==> src/rtl/uart_tx.sv <==
// -----------------------------------------------------------------------------
// uart_tx
//   UART transmitter. Accepts one parallel word per valid/ready handshake and
//   shifts it out on the tx pin as: start bit (0), DATA_BITS data bits LSB
//   first, an optional even-parity bit, then STOP_BITS stop bits (1).
//   tx only changes at bit boundaries, on the same edge as the state change.
//
// Parameters
//   CLKS_PER_BIT  clk cycles per bit period (>= 2)
//   DATA_BITS     data bits per frame (5..9)
//   PARITY_EN     1 = append even-parity bit, 0 = none
//   STOP_BITS     stop bits per frame (1 or 2)
//
// Ports
//   clk       in   single clock, all logic on posedge
//   rst       in   synchronous active-high reset; aborts any frame in flight
//   in_data   in   word to send, sampled only on the handshake edge
//   in_valid  in   in_data is valid
//   in_ready  out  block can accept a word (state IDLE)
//   tx        out  registered serial line, idle high
//   busy      out  frame in progress (state not IDLE)
//   tx_done   out  one-cycle pulse after the last stop bit completes
// -----------------------------------------------------------------------------
module uart_tx #(
   parameter int CLKS_PER_BIT = 16,
   parameter int DATA_BITS    = 8,
   parameter int PARITY_EN    = 0,
   parameter int STOP_BITS    = 1
) (
   input  logic                 clk,
   input  logic                 rst,
   input  logic [DATA_BITS-1:0] in_data,
   input  logic                 in_valid,
   output logic                 in_ready,
   output logic                 tx,
   output logic                 busy,
   output logic                 tx_done
);

   // Reject illegal configurations at elaboration time.
   generate
      if (CLKS_PER_BIT < 2) begin : g_bad_cpb
         $error("uart_tx: CLKS_PER_BIT must be >= 2");
      end
      if ((DATA_BITS < 5) || (DATA_BITS > 9)) begin : g_bad_data
         $error("uart_tx: DATA_BITS must be 5..9");
      end
      if ((PARITY_EN != 0) && (PARITY_EN != 1)) begin : g_bad_par
         $error("uart_tx: PARITY_EN must be 0 or 1");
      end
      if ((STOP_BITS != 1) && (STOP_BITS != 2)) begin : g_bad_stop
         $error("uart_tx: STOP_BITS must be 1 or 2");
      end
   endgenerate

   localparam int BAUD_W = (CLKS_PER_BIT > 1) ? $clog2(CLKS_PER_BIT) : 1;
   // Bit counter indexes both data bits and stop bits; DATA_BITS dominates.
   localparam int BIT_W  = $clog2(DATA_BITS + 1);

   localparam logic [BAUD_W-1:0] BAUD_LAST = BAUD_W'(CLKS_PER_BIT - 1);
   localparam logic [BIT_W-1:0]  DATA_LAST = BIT_W'(DATA_BITS - 1);
   localparam logic [BIT_W-1:0]  STOP_LAST = BIT_W'(STOP_BITS - 1);

   localparam logic [2:0] S_IDLE   = 3'd0;
   localparam logic [2:0] S_START  = 3'd1;
   localparam logic [2:0] S_DATA   = 3'd2;
   localparam logic [2:0] S_PARITY = 3'd3;
   localparam logic [2:0] S_STOP   = 3'd4;

   logic [2:0]           r_state;
   logic [BAUD_W-1:0]    r_baud;
   logic [BIT_W-1:0]     r_bit;
   logic [DATA_BITS-1:0] r_shift;
   logic                 r_parity;
   logic                 r_tx;
   logic                 r_done;

   logic w_bit_end;
   logic w_idle;

   assign w_bit_end = (r_baud == BAUD_LAST);
   assign w_idle    = (r_state == S_IDLE);

   assign in_ready = w_idle;
   assign busy     = ~w_idle;
   assign tx       = r_tx;
   assign tx_done  = r_done;

   always_ff @(posedge clk) begin
      if (rst) begin
         r_state  <= S_IDLE;
         r_baud   <= '0;
         r_bit    <= '0;
         r_shift  <= '0;
         r_parity <= 1'b0;
         r_tx     <= 1'b1;
         r_done   <= 1'b0;
      end else begin
         r_done <= 1'b0;
         case (r_state)
            S_IDLE: begin
               r_baud <= '0;
               r_bit  <= '0;
               r_tx   <= 1'b1;
               // in_ready is 1 here, so in_valid alone completes the handshake.
               if (in_valid) begin
                  r_shift  <= in_data;
                  r_parity <= ^in_data;
                  r_tx     <= 1'b0;
                  r_state  <= S_START;
               end
            end

            S_START: begin
               if (w_bit_end) begin
                  r_baud  <= '0;
                  r_tx    <= r_shift[0];
                  r_state <= S_DATA;
               end else begin
                  r_baud <= r_baud + 1'b1;
               end
            end

            S_DATA: begin
               if (w_bit_end) begin
                  r_baud <= '0;
                  if (r_bit == DATA_LAST) begin
                     r_bit <= '0;
                     if (PARITY_EN != 0) begin
                        r_tx    <= r_parity;
                        r_state <= S_PARITY;
                     end else begin
                        r_tx    <= 1'b1;
                        r_state <= S_STOP;
                     end
                  end else begin
                     r_bit   <= r_bit + 1'b1;
                     // Bit 0 is on the line now; bit 1 becomes the next one.
                     r_shift <= r_shift >> 1;
                     r_tx    <= r_shift[1];
                  end
               end else begin
                  r_baud <= r_baud + 1'b1;
               end
            end

            S_PARITY: begin
               if (w_bit_end) begin
                  r_baud  <= '0;
                  r_tx    <= 1'b1;
                  r_state <= S_STOP;
               end else begin
                  r_baud <= r_baud + 1'b1;
               end
            end

            S_STOP: begin
               if (w_bit_end) begin
                  r_baud <= '0;
                  if (r_bit == STOP_LAST) begin
                     r_bit   <= '0;
                     r_done  <= 1'b1;
                     r_state <= S_IDLE;
                  end else begin
                     r_bit <= r_bit + 1'b1;
                  end
               end else begin
                  r_baud <= r_baud + 1'b1;
               end
            end

            default: begin
               r_state <= S_IDLE;
               r_baud  <= '0;
               r_bit   <= '0;
               r_tx    <= 1'b1;
            end
         endcase
      end
   end

endmodule

==> config.mk <==
export PLATFORM = asap7
export DESIGN_NAME = uart_tx
export DESIGN_NICKNAME = d
export VERILOG_FILES = /design/src/rtl/uart_tx.sv
export SDC_FILE = /design/constraint.sdc
export NUM_CORES = 1
export LEC_CHECK = 0
export BUFFER_PORTS_ARGS = -buffer_cell BUFx4_ASAP7_75t_R
export CAP_MARGIN = 10
export CORE_MARGIN = 1
export CORE_UTILIZATION = 45
export CORNER = WC
export DETAILED_ROUTE_END_ITERATION = 10
export HOLD_SLACK_MARGIN = 2.0
export PLACE_DENSITY_LB_ADDON = 0.05
export SYNTH_ARGS = -nofsm -noshare
export SYNTH_HDL_FRONTEND = slang
export SYNTH_SLANG_ARGS = --single-unit
==> constraint.sdc <==
# times in ps, capacitances in fF
create_clock -name clk -period 810 [get_ports clk]
set_clock_uncertainty 15 [all_clocks]
set_input_delay 121.5 -clock clk [delete_from_list [all_inputs] [get_ports clk]]
set_output_delay 121.5 -clock clk [all_outputs]
set_load 10 [all_outputs]
==> results of run 1 <==
## area by class of cell
class | count | area (sq um)
timing repair buffer | 14 | 1.43
inverter | 13 | 0.642
fill | 198 | 19.6
sequential | 21 | 6.12
multi-input combinational | 101 | 10.1
clock buffer | 4 | 0.292
tap | 46 | 1.34
## kinds of logic (layout without fill, tap and decap cells)
| logic type | after synthesis | after routing | synth area share, % |
|---|---|---|---|
| AO/OA/AOI/OAI | 44 | 44 | 25.2 |
| XOR/XNOR | 1 | 1 | 0.868 |
| buffers and inverters | 30 | 31 | 12.2 |
| flip-flops | 21 | 21 | 33.1 |
| AND/OR/NAND/NOR | 56 | 56 | 28.7 |
## cell usage after synthesis (4+ instances only)
master	instances
AND2x2	6
AND3x1	7
AO21x1	20
BUFx2	12
BUFx6f	5
DFFHQNx1	21
INVx1	11
NAND2x1	14
NOR2x1	13
OA211x2	10
OAI21x1	5
OR3x1	4
## state kept, by name (all words and copies together), names as in the netlist
name and cells:
tx_done 1, r_bit 4, r_state 3, r_shift 8
tx 1, r_baud 4
## worst max-delay path, stage by stage, from the launching register on
cell and delay (ps):
DFFHQNx1 141, INVx2 40, OR3x1 127, OA31x2 129
AO21x1 43, AND2x2 29
## metal layers
| metal | GRT usage (%) | part of all wire, % | vias up |
|---|---|---|---|
| M5 | 2.39 | 4.6 | 0 |
| M2 | 13.7 | 43 | 657 |
| M7 | 0 | 0 | - |
| M3 | 10.1 | 44 | 59 |
| M1 | - | - | 515 |
| M4 | 1.68 | 7.9 | 12 |
| M6 | 0 | 0 | 0 |
## stage by stage
stage                     hold WS, ps  cell area, sq um  setup slack (ps)  power, mW  cells
after floorplan                  82.9              18.5               318     0.0508    152
after global placement           87.9              19.6               281     0.0520    195
after detailed placement         89.1              19.6               273     0.0521    195
after CTS                        56.8              19.9               264     0.0626    199
after global routing             54.7              19.9               245     0.0646    199
final                            59.3              19.9               263     0.0621    199
## cell usage in the layout (no fill, tap or decap), drive strengths merged
cell type and instances:
AND2 7, AND3 7, AND4 3, AND5 2
AO21 20, AO32 2, AOI21 3, BUF 18
DFFHQN 21, INV 13, NAND2 16, NOR2 13
NOR3 1, OA21 2, OA211 10, OA22 1
OA31 1, OAI21 5, OR2 1, OR3 4
OR4 2, XOR2 1
## worst max-delay path by stage
stage / slack (ps) / cells after the start / to / startpoint
global placement: 281 / 5 / r_shift[7]$_SDFFE_PP0P_ / r_state[2]$_SDFFE_PP0P_
detailed placement: 273 / 5 / r_shift[7]$_SDFFE_PP0P_ / r_state[2]$_SDFFE_PP0P_
finish: 263 / 5 / r_shift[7]$_SDFFE_PP0P_ / r_state[2]$_SDFFE_PP0P_
global route: 245 / 5 / r_shift[7]$_SDFFE_PP0P_ / r_state[2]$_SDFFE_PP0P_
CTS: 264 / 5 / r_shift[7]$_SDFFE_PP0P_ / r_state[2]$_SDFFE_PP0P_
floorplan: 318 / 9 / r_shift[5]$_SDFFE_PP0P_ / r_state[0]$_SDFFE_PP0P_
## power groups by stage
| stage | Clock [mW] | Sequential [mW] | Combinational (mW) |
|---|---|---|---|
| 2_1_floorplan | 0 | 0.0305 | 0.0203 |
| 3_3_place_gp | 0 | 0.0311 | 0.0209 |
| 3_5_place_dp | 0 | 0.0311 | 0.0210 |
| 4_1_cts | 0.0114 | 0.0301 | 0.0211 |
| 5_1_grt | 0.0123 | 0.0304 | 0.0219 |
| 6_report | 0.0111 | 0.0301 | 0.0209 |
==> out/summary.log, run 1 <==
INFO  run_status     status=finished, final reports clean
INFO  setup_path     crit_path_max_fanout=18
INFO  setup_path     kind_of_launch_point_of_the_worst_setup_path=register
INFO  logic_synthesis synth.lib_cells_used.distinct=28
INFO  setup_path     depth_of_the_worst_register_to_register_path=5
INFO  flow_run       maxCapViolCount=0
INFO  route          count_of_routing_violations_after_the_opening_detailed_route_iteration=56
INFO  clocking       tritoncts_clock_tree=done
INFO  die            core-area=39.6squm
INFO  setup_path     timing.reg2reg.setup_slack=263ps
INFO  final_layout   final_util=50.4%
INFO  clocking       cts_buffers=3
INFO  pwr            seq_power_share=48.4%
INFO  timing         final.setup.tns=0ps
INFO  pwr            ir_worst_vdd=0.000872V
INFO  clocking       postCtsSetupRepairBufs=0
INFO  clocking       ctsRootBufferMaster=BUFx2
INFO  setup_path     cp.required=846ps
INFO  logic_synthesis ys_dominant_reg_cell=DFFHQNx1
INFO  global_routing grt_first_pass_wirelength=507microns
INFO  logic_synthesis cell_type_contributing_the_most_total_cell_area_after_synthesis=DFFHQNx1
INFO  setup_path     critPathKind=register to register
INFO  logic_synthesis syn_area_per_cell=0.122squm
INFO  global_routing gr-total-overflow=0
INFO  pwr            clock_network_fraction_of_total_power=17.9%
INFO  hold_path      worst_hold_path.num_cells=2
INFO  logic_synthesis net_count_of_the_mapped_netlist=163
INFO  timing         hold_viol_final=0
INFO  placement      placement.io_buffers=14
INFO  die            num_io_pins=15
INFO  pwr            power_leakage=232nW
INFO  route          wl=302microns
INFO  final_layout   drive_gt1_share=30.1%
INFO  route          vias=1,243
INFO  route          antenna_left=0
INFO  logic_synthesis yosysWarnings=1
INFO  timing         finalSetupViolCount=0
INFO  die            design.die.area=70.7squm
INFO  route          avgViaCountPerCell=6.25
INFO  pwr            internal_power=40.8uW
INFO  logic_synthesis fraction_of_registers_with_async_set_or_reset_after_synthesis=0%
INFO  route          dr_wl_m3=134microns
INFO  clocking       clock_path_buffers=2
INFO  clocking       clock_sinks=21
INFO  global_routing grt_util_all_layers=5.66%
INFO  die            floorplan.die.width=8.41microns
INFO  logic_synthesis syn_inst=152
INFO  die            initial_core_util=46.7%
INFO  logic_synthesis post-synth-top-area-fraction=33.1%
INFO  timing         grt_setup_unrepaired=false
INFO  setup_path     endpoint_kind=register
INFO  clocking       worst_path_clk_slew=56ps
INFO  timing         layout_min_cycle_time=547ps
INFO  logic_synthesis synth_seq_cells=21
INFO  route          drt_drc_violations_left=0
INFO  pwr            power_per_cell_area=3120nW/um^2
INFO  route          first_pass_iters=3
INFO  route          wl_per_cell=1.52microns
INFO  setup_path     worst_reg2reg_endpoint=r_shift[7]$_SDFFE_PP0P_
INFO  global_routing vias_in_the_first_global_route=1,146
INFO  timing         clock.fmax=1830MHz
INFO  route          m2Wirelength=130microns
INFO  clocking       worst_skew_pair.late_latency=69ps
INFO  logic_synthesis synthTopCellsByArea=DFFHQNx1, AO21x1, NAND2x1
INFO  pwr            net-switching-power=21.1uW
INFO  setup_path     reg2reg_from=r_state[2]$_SDFFE_PP0P_
INFO  logic_synthesis netlist_area=18.5squm
INFO  global_routing grt_max_degree=19
INFO  clocking       number_of_gates_resized_after_cts=0
INFO  route          m4RoutedLength=24microns
INFO  final_layout   finish.net_count=165
INFO  final_layout   syn2layout_area_growth=7.89%
INFO  hold_path      worstHoldPathType=primary input to register
INFO  hold_path      min_to=r_state[0]$_SDFFE_PP0P_
INFO  logic_synthesis share_of_synthesized_area_occupied_by_flip_flops_and_latches=33.1%
INFO  timing         transition_time_of_the_tightest_slew_check_pin=234ps
INFO  final_layout   diodes=0
INFO  clocking       cts_h_tree_lvls=1
INFO  hold_path      hold_path_startpoint=rst
INFO  pwr            p_comb_share=33.7%
INFO  timing         timing.final.crit_share=67.5%
INFO  clocking       hold_buffer_count_at_cts=0
INFO  die            die_height=8.41microns
INFO  pwr            power.switching_fraction=34.0%
INFO  placement      post_detail_place_hpwl=225microns
INFO  placement      gp_congestion=0.474
INFO  setup_path     worstPathArrival=582ps
INFO  die            fp-row-count=23
INFO  timing         report.final.slew_viol_count=0
INFO  timing         slew_hr=26.9%
No activity file was read; power rests on OpenSTA's default activity.
==> run 2: changes to the inputs <==
Clock period 810 ps to 459 ps, I/O delays scaled along.
==> out/summary.log, run 2 (synthesis gave the netlist of run 1 again) <==
INFO  run_status     status=finished, final reports clean
INFO  timing         slew_hr=57.9% [+31 points]
INFO  setup_path     critical-path-slowest-cell=DFFHQNx1
INFO  setup_path     worstPathArrival=343ps [-239 ps]
INFO  timing         layout_min_cycle_time=427ps
INFO  setup_path     critical_path.cell_chain=AND2x4, NAND2x2, INVx5, BUFx4
INFO  timing         hold-worst-slack=28.5ps [-30.9 ps]
INFO  clocking       cts_buffers=3 [unchanged]
INFO  placement      post_detail_place_hpwl=245microns [+9.0%]
INFO  clocking       worst_skew_pair.late_latency=70ps [about the same]
INFO  route          wl=314microns [+4.0%]
INFO  flow_run       maxCapViolCount=0 [unchanged]
INFO  hold_path      worstHoldPathType=primary input to register
INFO  clocking       ctsRootBufferMaster=BUFx2
INFO  pwr            power_per_cell_area=5390nW/um^2 [+73%]
INFO  setup_path     max_stage_delay=119ps [-22 ps]
INFO  timing         final.setup.tns=0ps [unchanged]
INFO  die            die_height=8.41microns [unchanged]
INFO  route          antenna_left=0 [unchanged]
INFO  final_layout   final_util=51.8% [+1.5 points]
INFO  die            initial_core_util=46.7% [unchanged]
INFO  setup_path     endpoint_kind=primary output
INFO  timing         report.final.slew_viol_count=0 [unchanged]
INFO  final_layout   layout_common_cells=DFFHQNx1, AO21x1, NAND2x1, BUFx4, NOR2x1
INFO  global_routing grt_max_degree=16 [-3]
INFO  timing         transition_time_of_the_tightest_slew_check_pin=135ps [-99.2 ps]
INFO  die            design.die.area=70.7squm [unchanged]
INFO  timing         hold_viol_final=0 [unchanged]
INFO  final_layout   biggestRegsByFlops=r_shift (8), r_baud (4), r_bit (4)
INFO  clocking       clock_path_buffers=2 [unchanged]
INFO  placement      gp_congestion=0.483 [+2.0%]
INFO  setup_path     worst_path_dominant_cell_family=flip-flops
INFO  timing         timing.final.crit_share=93.1%
INFO  final_layout   max_flop_register=r_shift
INFO  final_layout   ff_latch_area=6.12squm [unchanged]
INFO  global_routing gr-total-overflow=0 [unchanged]
INFO  timing         grt_setup_unrepaired=false
INFO  final_layout   layout.cells.most_common=DFFHQNx1
INFO  final_layout   finish.net_count=173 [+4.8%]
INFO  global_routing grt_first_pass_wirelength=525microns [+3.6%]
INFO  setup_path     critPathKind=register to primary output
INFO  clocking       clock_sinks=21 [unchanged]
INFO  route          avgViaCountPerCell=6.32 [+1.2%]
INFO  final_layout   drive_gt1_share=33.5% [+3.5 points]
INFO  route          drt_drc_violations_left=0 [unchanged]
INFO  pwr            ir_worst_vdd=0.00139V [+59%]
INFO  final_layout   syn2layout_area_growth=11.0%
INFO  die            fp-row-count=23 [unchanged]
INFO  route          wl_per_cell=1.52microns [about the same]
INFO  pwr            power_leakage=243nW [+4.8%]
INFO  clocking       worst_path_clk_slew=54ps [about the same]
INFO  clocking       tritoncts_clock_tree=done
INFO  placement      placement.io_buffers=14 [unchanged]
INFO  final_layout   fillers=213 [+7.6%]
INFO  final_layout   footprint_of_the_multi_input_gates=10.1squm [unchanged]
INFO  final_layout   largest_register_ff_count=8 [unchanged]
INFO  global_routing grt_util_all_layers=6.06% [+0.40 points]
INFO  die            num_io_pins=15 [unchanged]
INFO  die            core-area=39.6squm [unchanged]
INFO  clocking       number_of_gates_resized_after_cts=0 [unchanged]
INFO  timing         finalSetupViolCount=0 [unchanged]
INFO  setup_path     crit_path_max_fanout=7 [-11]
INFO  route          first_pass_iters=2 [-1]
INFO  clocking       cts_h_tree_lvls=1 [unchanged]
INFO  setup_path     critical_path.n_buffers_inverters=2 [+1]
INFO  route          count_of_routing_violations_after_the_opening_detailed_route_iteration=16 [-71%]
INFO  pwr            total_design_power=111uW [+78%]
INFO  setup_path     kind_of_launch_point_of_the_worst_setup_path=register
INFO  final_layout   diodes=0 [unchanged]
INFO  setup_path     cp.required=375ps [-470 ps]
INFO  route          vias=1,309 [+5.3%]
INFO  timing         clock.fmax=2340MHz
INFO  die            floorplan.die.width=8.41microns [unchanged]
INFO  global_routing vias_in_the_first_global_route=1,235 [+7.8%]
[run 2: what timing repair did]
item                       in CTS  in global routing
hold endpoints to repair        0                  1
setup buffers                   0                  0
hold buffers                    0                  1
setup endpoints to repair       0                  0
[run 2: power breakdown]
part           switching [mW]  internal [mW]  total (mW)
Clock                  0.0126        0.00692      0.0195
Combinational          0.0208         0.0175      0.0385
Sequential            0.00413         0.0484      0.0525
Total                  0.0376         0.0728       0.111
[run 2: routing by layer]
metal  vias to the layer above  routed length (microns)  global-route usage, %
M5                           0                       11                   2.52
M7                           -                        0                      0
M3                          64                      154                   12.2
M1                         531                        -                      -
M4                          12                       24                   2.16
M6                           0                        0                      0
M2                         702                      124                   12.7
[run 2: area by class of cell]
type,count,share of cell area [%]
flip-flops and latches,21,29.9
multi-input cells,101,49.3
inverters,13,3.13
clock buffers,4,1.42
well taps,46,6.54
repair buffers,22,9.81
[run 2: worst paths after layout]
path / start / slack (ps) / depth (start not counted) / endpoint
min reg2reg: tx$_SDFFE_PP1P_ / 91 / 2 / tx$_SDFFE_PP1P_
max reg2reg: r_state[0]$_SDFFE_PP0P_ / 39 / 7 / r_shift[7]$_SDFFE_PP0P_
max: r_state[0]$_SDFFE_PP0P_ / 32 / 4 / in_ready
min: in_valid / 28 / 3 / r_state[0]$_SDFFE_PP0P_
[run 2: stage by stage]
step           cell area (sq um)  std cells  setup slack (ps)
2_1_floorplan               18.5        152             -32.2
3_3_place_gp                20.1        202              53.5
3_5_place_dp                20.1        202              47.9
4_1_cts                     20.4        206              29.7
5_1_grt                     20.5        207              16.6
6_report                    20.5        207              31.7
[run 2: worst reg2reg max path, stage by stage, from the launching register on]
cell,delay [ps]
DFFHQNx1,119
AND2x4,50
NAND2x2,29
INVx5,18
NAND2x2,18
OA31x2,82
AO21x1,41
AND2x2,28
==> run 3: changes to the inputs <==
--- a/config.mk
+++ b/config.mk
@@ -8,4 +8,5 @@
 export BUFFER_PORTS_ARGS = -buffer_cell BUFx4_ASAP7_75t_R
 export CAP_MARGIN = 10
+export CORE_ASPECT_RATIO = 2
 export CORE_MARGIN = 1
 export CORE_UTILIZATION = 45
==> constraint.sdc (replaced) <==
# times in ps, capacitances in fF
create_clock -name clk -period 459 [get_ports clk]
set_clock_uncertainty 15 [all_clocks]
set_input_delay 45.9 -clock clk [delete_from_list [all_inputs] [get_ports clk]]
set_output_delay 45.9 -clock clk [all_outputs]
set_load 10 [all_outputs]
==> out/summary.log, run 3 (synthesis gave the netlist of run 1 again) <==
INFO  run_status     status=finished, final reports clean
INFO  global_routing use_m2=9.88% [-2.8 points]
INFO  timing         grt_setup_unrepaired=false
INFO  die            num_io_pins=15 [unchanged]
INFO  timing         hold-worst-slack=6.14ps [-22.3 ps]
INFO  pwr            total_design_power=112uW [+0.91%]
INFO  route          drt_drc_violations_left=0 [unchanged]
INFO  setup_path     cp.required=499ps [+124 ps]
INFO  flow_run       maxCapViolCount=0 [unchanged]
INFO  clocking       tritoncts_clock_tree=done
INFO  pwr            net-switching-power=38.1uW [+1.5%]
INFO  setup_path     critical_path.cell_chain=AND2x4, NAND2x2, INVx5, NAND2x2, OA31x2, AO21x1, AND2x2
INFO  clocking       clock_path_buffers=2 [unchanged]
INFO  setup_path     max_stage_delay=119ps [about the same]
INFO  placement      post_detail_place_hpwl=277microns [+13%]
INFO  pwr            power_leakage=247nW [+1.7%]
INFO  final_layout   layout_common_cells=DFFHQNx1, AO21x1, BUFx2
INFO  pwr            power.switching_fraction=34.2% [+0.20 points]
INFO  timing         transition_time_of_the_tightest_slew_check_pin=136ps [+1.60 ps]
INFO  route          vias=1,297 [-0.92%]
INFO  die            fp-row-count=33 [+43%]
INFO  timing         report.final.slew_viol_count=0 [unchanged]
INFO  setup_path     critPathKind=register to register
INFO  pwr            p_comb_share=35.6% [+0.8 points]
INFO  die            initial_core_util=46.3% [-0.43 points]
INFO  global_routing vias_in_the_first_global_route=1,332 [+7.9%]
INFO  die            design.die.area=72.2squm [+2.2%]
INFO  final_layout   finalInstanceArea=21.3squm [+3.9%]
INFO  setup_path     library_cell_appearing_most_often_on_the_critical_path=NAND2x2
INFO  setup_path     worstPathArrival=459ps [+116 ps]
INFO  global_routing grtUsagem3=14.6% [+2.4 points]
INFO  setup_path     crit_path_max_fanout=15 [+8]
INFO  clocking       number_of_gates_resized_after_cts=0 [unchanged]
INFO  clocking       cts_h_tree_lvls=1 [unchanged]
INFO  timing         timing.final.crit_share=91.4% [-1.7 points]
INFO  final_layout   layout.cells.most_common=DFFHQNx1
INFO  global_routing gr_layer_usage_m4=2.12% [-0.044 points]
INFO  die            core-area=39.9squm [+0.92%]
INFO  placement      placement.io_buffers=14 [unchanged]
INFO  global_routing grt_first_pass_wirelength=550microns [+4.8%]
INFO  setup_path     endpoint_kind=register
INFO  route          wl=337microns [+7.3%]
INFO  global_routing gr-total-overflow=0 [unchanged]
INFO  pwr            internal_power=73.2uW [+0.60%]
INFO  pwr            power_per_cell_area=5230nW/um^2 [-2.9%]
INFO  placement      gp_congestion=0.544 [+12%]
INFO  timing         clock.fmax=2380MHz [+1.9%]
INFO  route          count_of_routing_violations_after_the_opening_detailed_route_iteration=13 [-3]
INFO  route          wl_per_cell=1.47microns [-3.4%]
INFO  final_layout   max_flop_register=r_shift
INFO  global_routing top_usage_layer=M3
INFO  global_routing grt_max_degree=16 [unchanged]
INFO  clocking       ctsRootBufferMaster=BUFx2
INFO  final_layout   largest_register_ff_count=8 [unchanged]
INFO  placement      postPlaceCellArea=21.0squm [+4.0%]
INFO  timing         layout_min_cycle_time=419ps [-7.89 ps]
INFO  pwr            ir_worst_vdd=0.00189V [+36%]
INFO  route          antenna_left=0 [unchanged]
INFO  setup_path     worst_path_dominant_cell_family=simple AND/OR/NAND/NOR gates
INFO  global_routing grt_util_all_layers=6.02% [-0.040 points]
INFO  setup_path     critical_path.n_buffers_inverters=1 [-1]
INFO  final_layout   drive_gt1_share=34.8% [+1.2 points]
INFO  final_layout   syn2layout_area_growth=15.4%
INFO  pwr            clock_network_fraction_of_total_power=17.6% [about the same]
INFO  setup_path     critical-path-slowest-cell=DFFHQNx1
INFO  final_layout   finish.net_count=176 [+1.7%]
INFO  final_layout   final_util=53.4% [+1.5 points]
INFO  route          first_pass_iters=4 [+2]
INFO  timing         hold_viol_final=0 [unchanged]
INFO  pwr            seq_power_share=46.8% [-0.7 points]
INFO  timing         slew_hr=57.4% [-0.50 points]
INFO  hold_path      worstHoldPathType=primary input to register
INFO  final_layout   diodes=0 [unchanged]
INFO  clocking       worst_path_clk_slew=53ps [-2 ps]
INFO  clocking       worst_skew_pair.late_latency=70ps [about the same]
INFO  route          avgViaCountPerCell=5.64 [-11%]
INFO  timing         finalSetupViolCount=0 [unchanged]
INFO  final_layout   biggestRegsByFlops=r_shift (8), r_baud (4), r_bit (4)
INFO  die            die_height=11.1microns [+32%]
INFO  clocking       clock_sinks=21 [unchanged]
INFO  clocking       cts_buffers=3 [unchanged]
INFO  die            floorplan.die.width=6.53microns [-22%]
INFO  setup_path     kind_of_launch_point_of_the_worst_setup_path=register
==> run 3: changes by cell type in the layout (fill, tap and decap cells not counted), sizes merged <==
cell	delta
BUF	+3
==> run 3: worst min-delay path, delay by kind of cell <==
family,cells,cell delay [ps]
AOI/OAI and AO/OA,1,13
and+or+nand+nor,1,20
buffers and inverters,1,38
==> run 3: worst paths after layout <==
path	slack (ps)	depth (start not counted)	from	end
max	40	7	r_state[0]$_SDFFE_PP0P_	r_shift[7]$_SDFFE_PP0P_
min	6	3	in_valid	r_state[0]$_SDFFE_PP0P_
max reg2reg	40	7	r_state[0]$_SDFFE_PP0P_	r_shift[7]$_SDFFE_PP0P_
min reg2reg	90	2	tx$_SDFFE_PP1P_	tx$_SDFFE_PP1P_
==> run 3: area by class of cell <==
cell class / instances / area (sq um)
Fill cell: 234 / 18.6
Multi-Input combinational cell: 101 / 10.1
Sequential cell: 21 / 6.12
Timing Repair Buffer: 25 / 2.23
Tap cell: 66 / 1.92
Inverter: 13 / 0.642
Clock buffer: 4 / 0.292
==> run 3: power by group through the flow <==
stage	clock network [mW]	registers [mW]	logic, mW
final	0.0196	0.0522	0.0397
after global placement	0	0.0540	0.0393
after floorplan	0	0.0537	0.0358
after global routing	0.0209	0.0525	0.0413
after CTS	0.0200	0.0523	0.0397
after detailed placement	0	0.0541	0.0395
==> run 3: per-stage QoR <==
stage               cells  setup TNS [ps]  setup slack [ps]
floorplan             152            -189             -32.2
global placement      225               0              50.2
detailed placement    225               0              45.2
CTS                   230               0              42.0
global route          230               0              32.3
finish                230               0              39.6
==> run 3: timing repair <==
action / CTS / global route
setup buffers: 0 / 0
hold endpoints to repair: 1 / 0
hold buffers: 1 / 0
==> run 3: per-layer routing <==
layer	part of all wire, %	wire (microns)
M2	32	109
M3	59	200
M4	5.3	18
M5	2.4	8
M6	0	0
M7	0	0
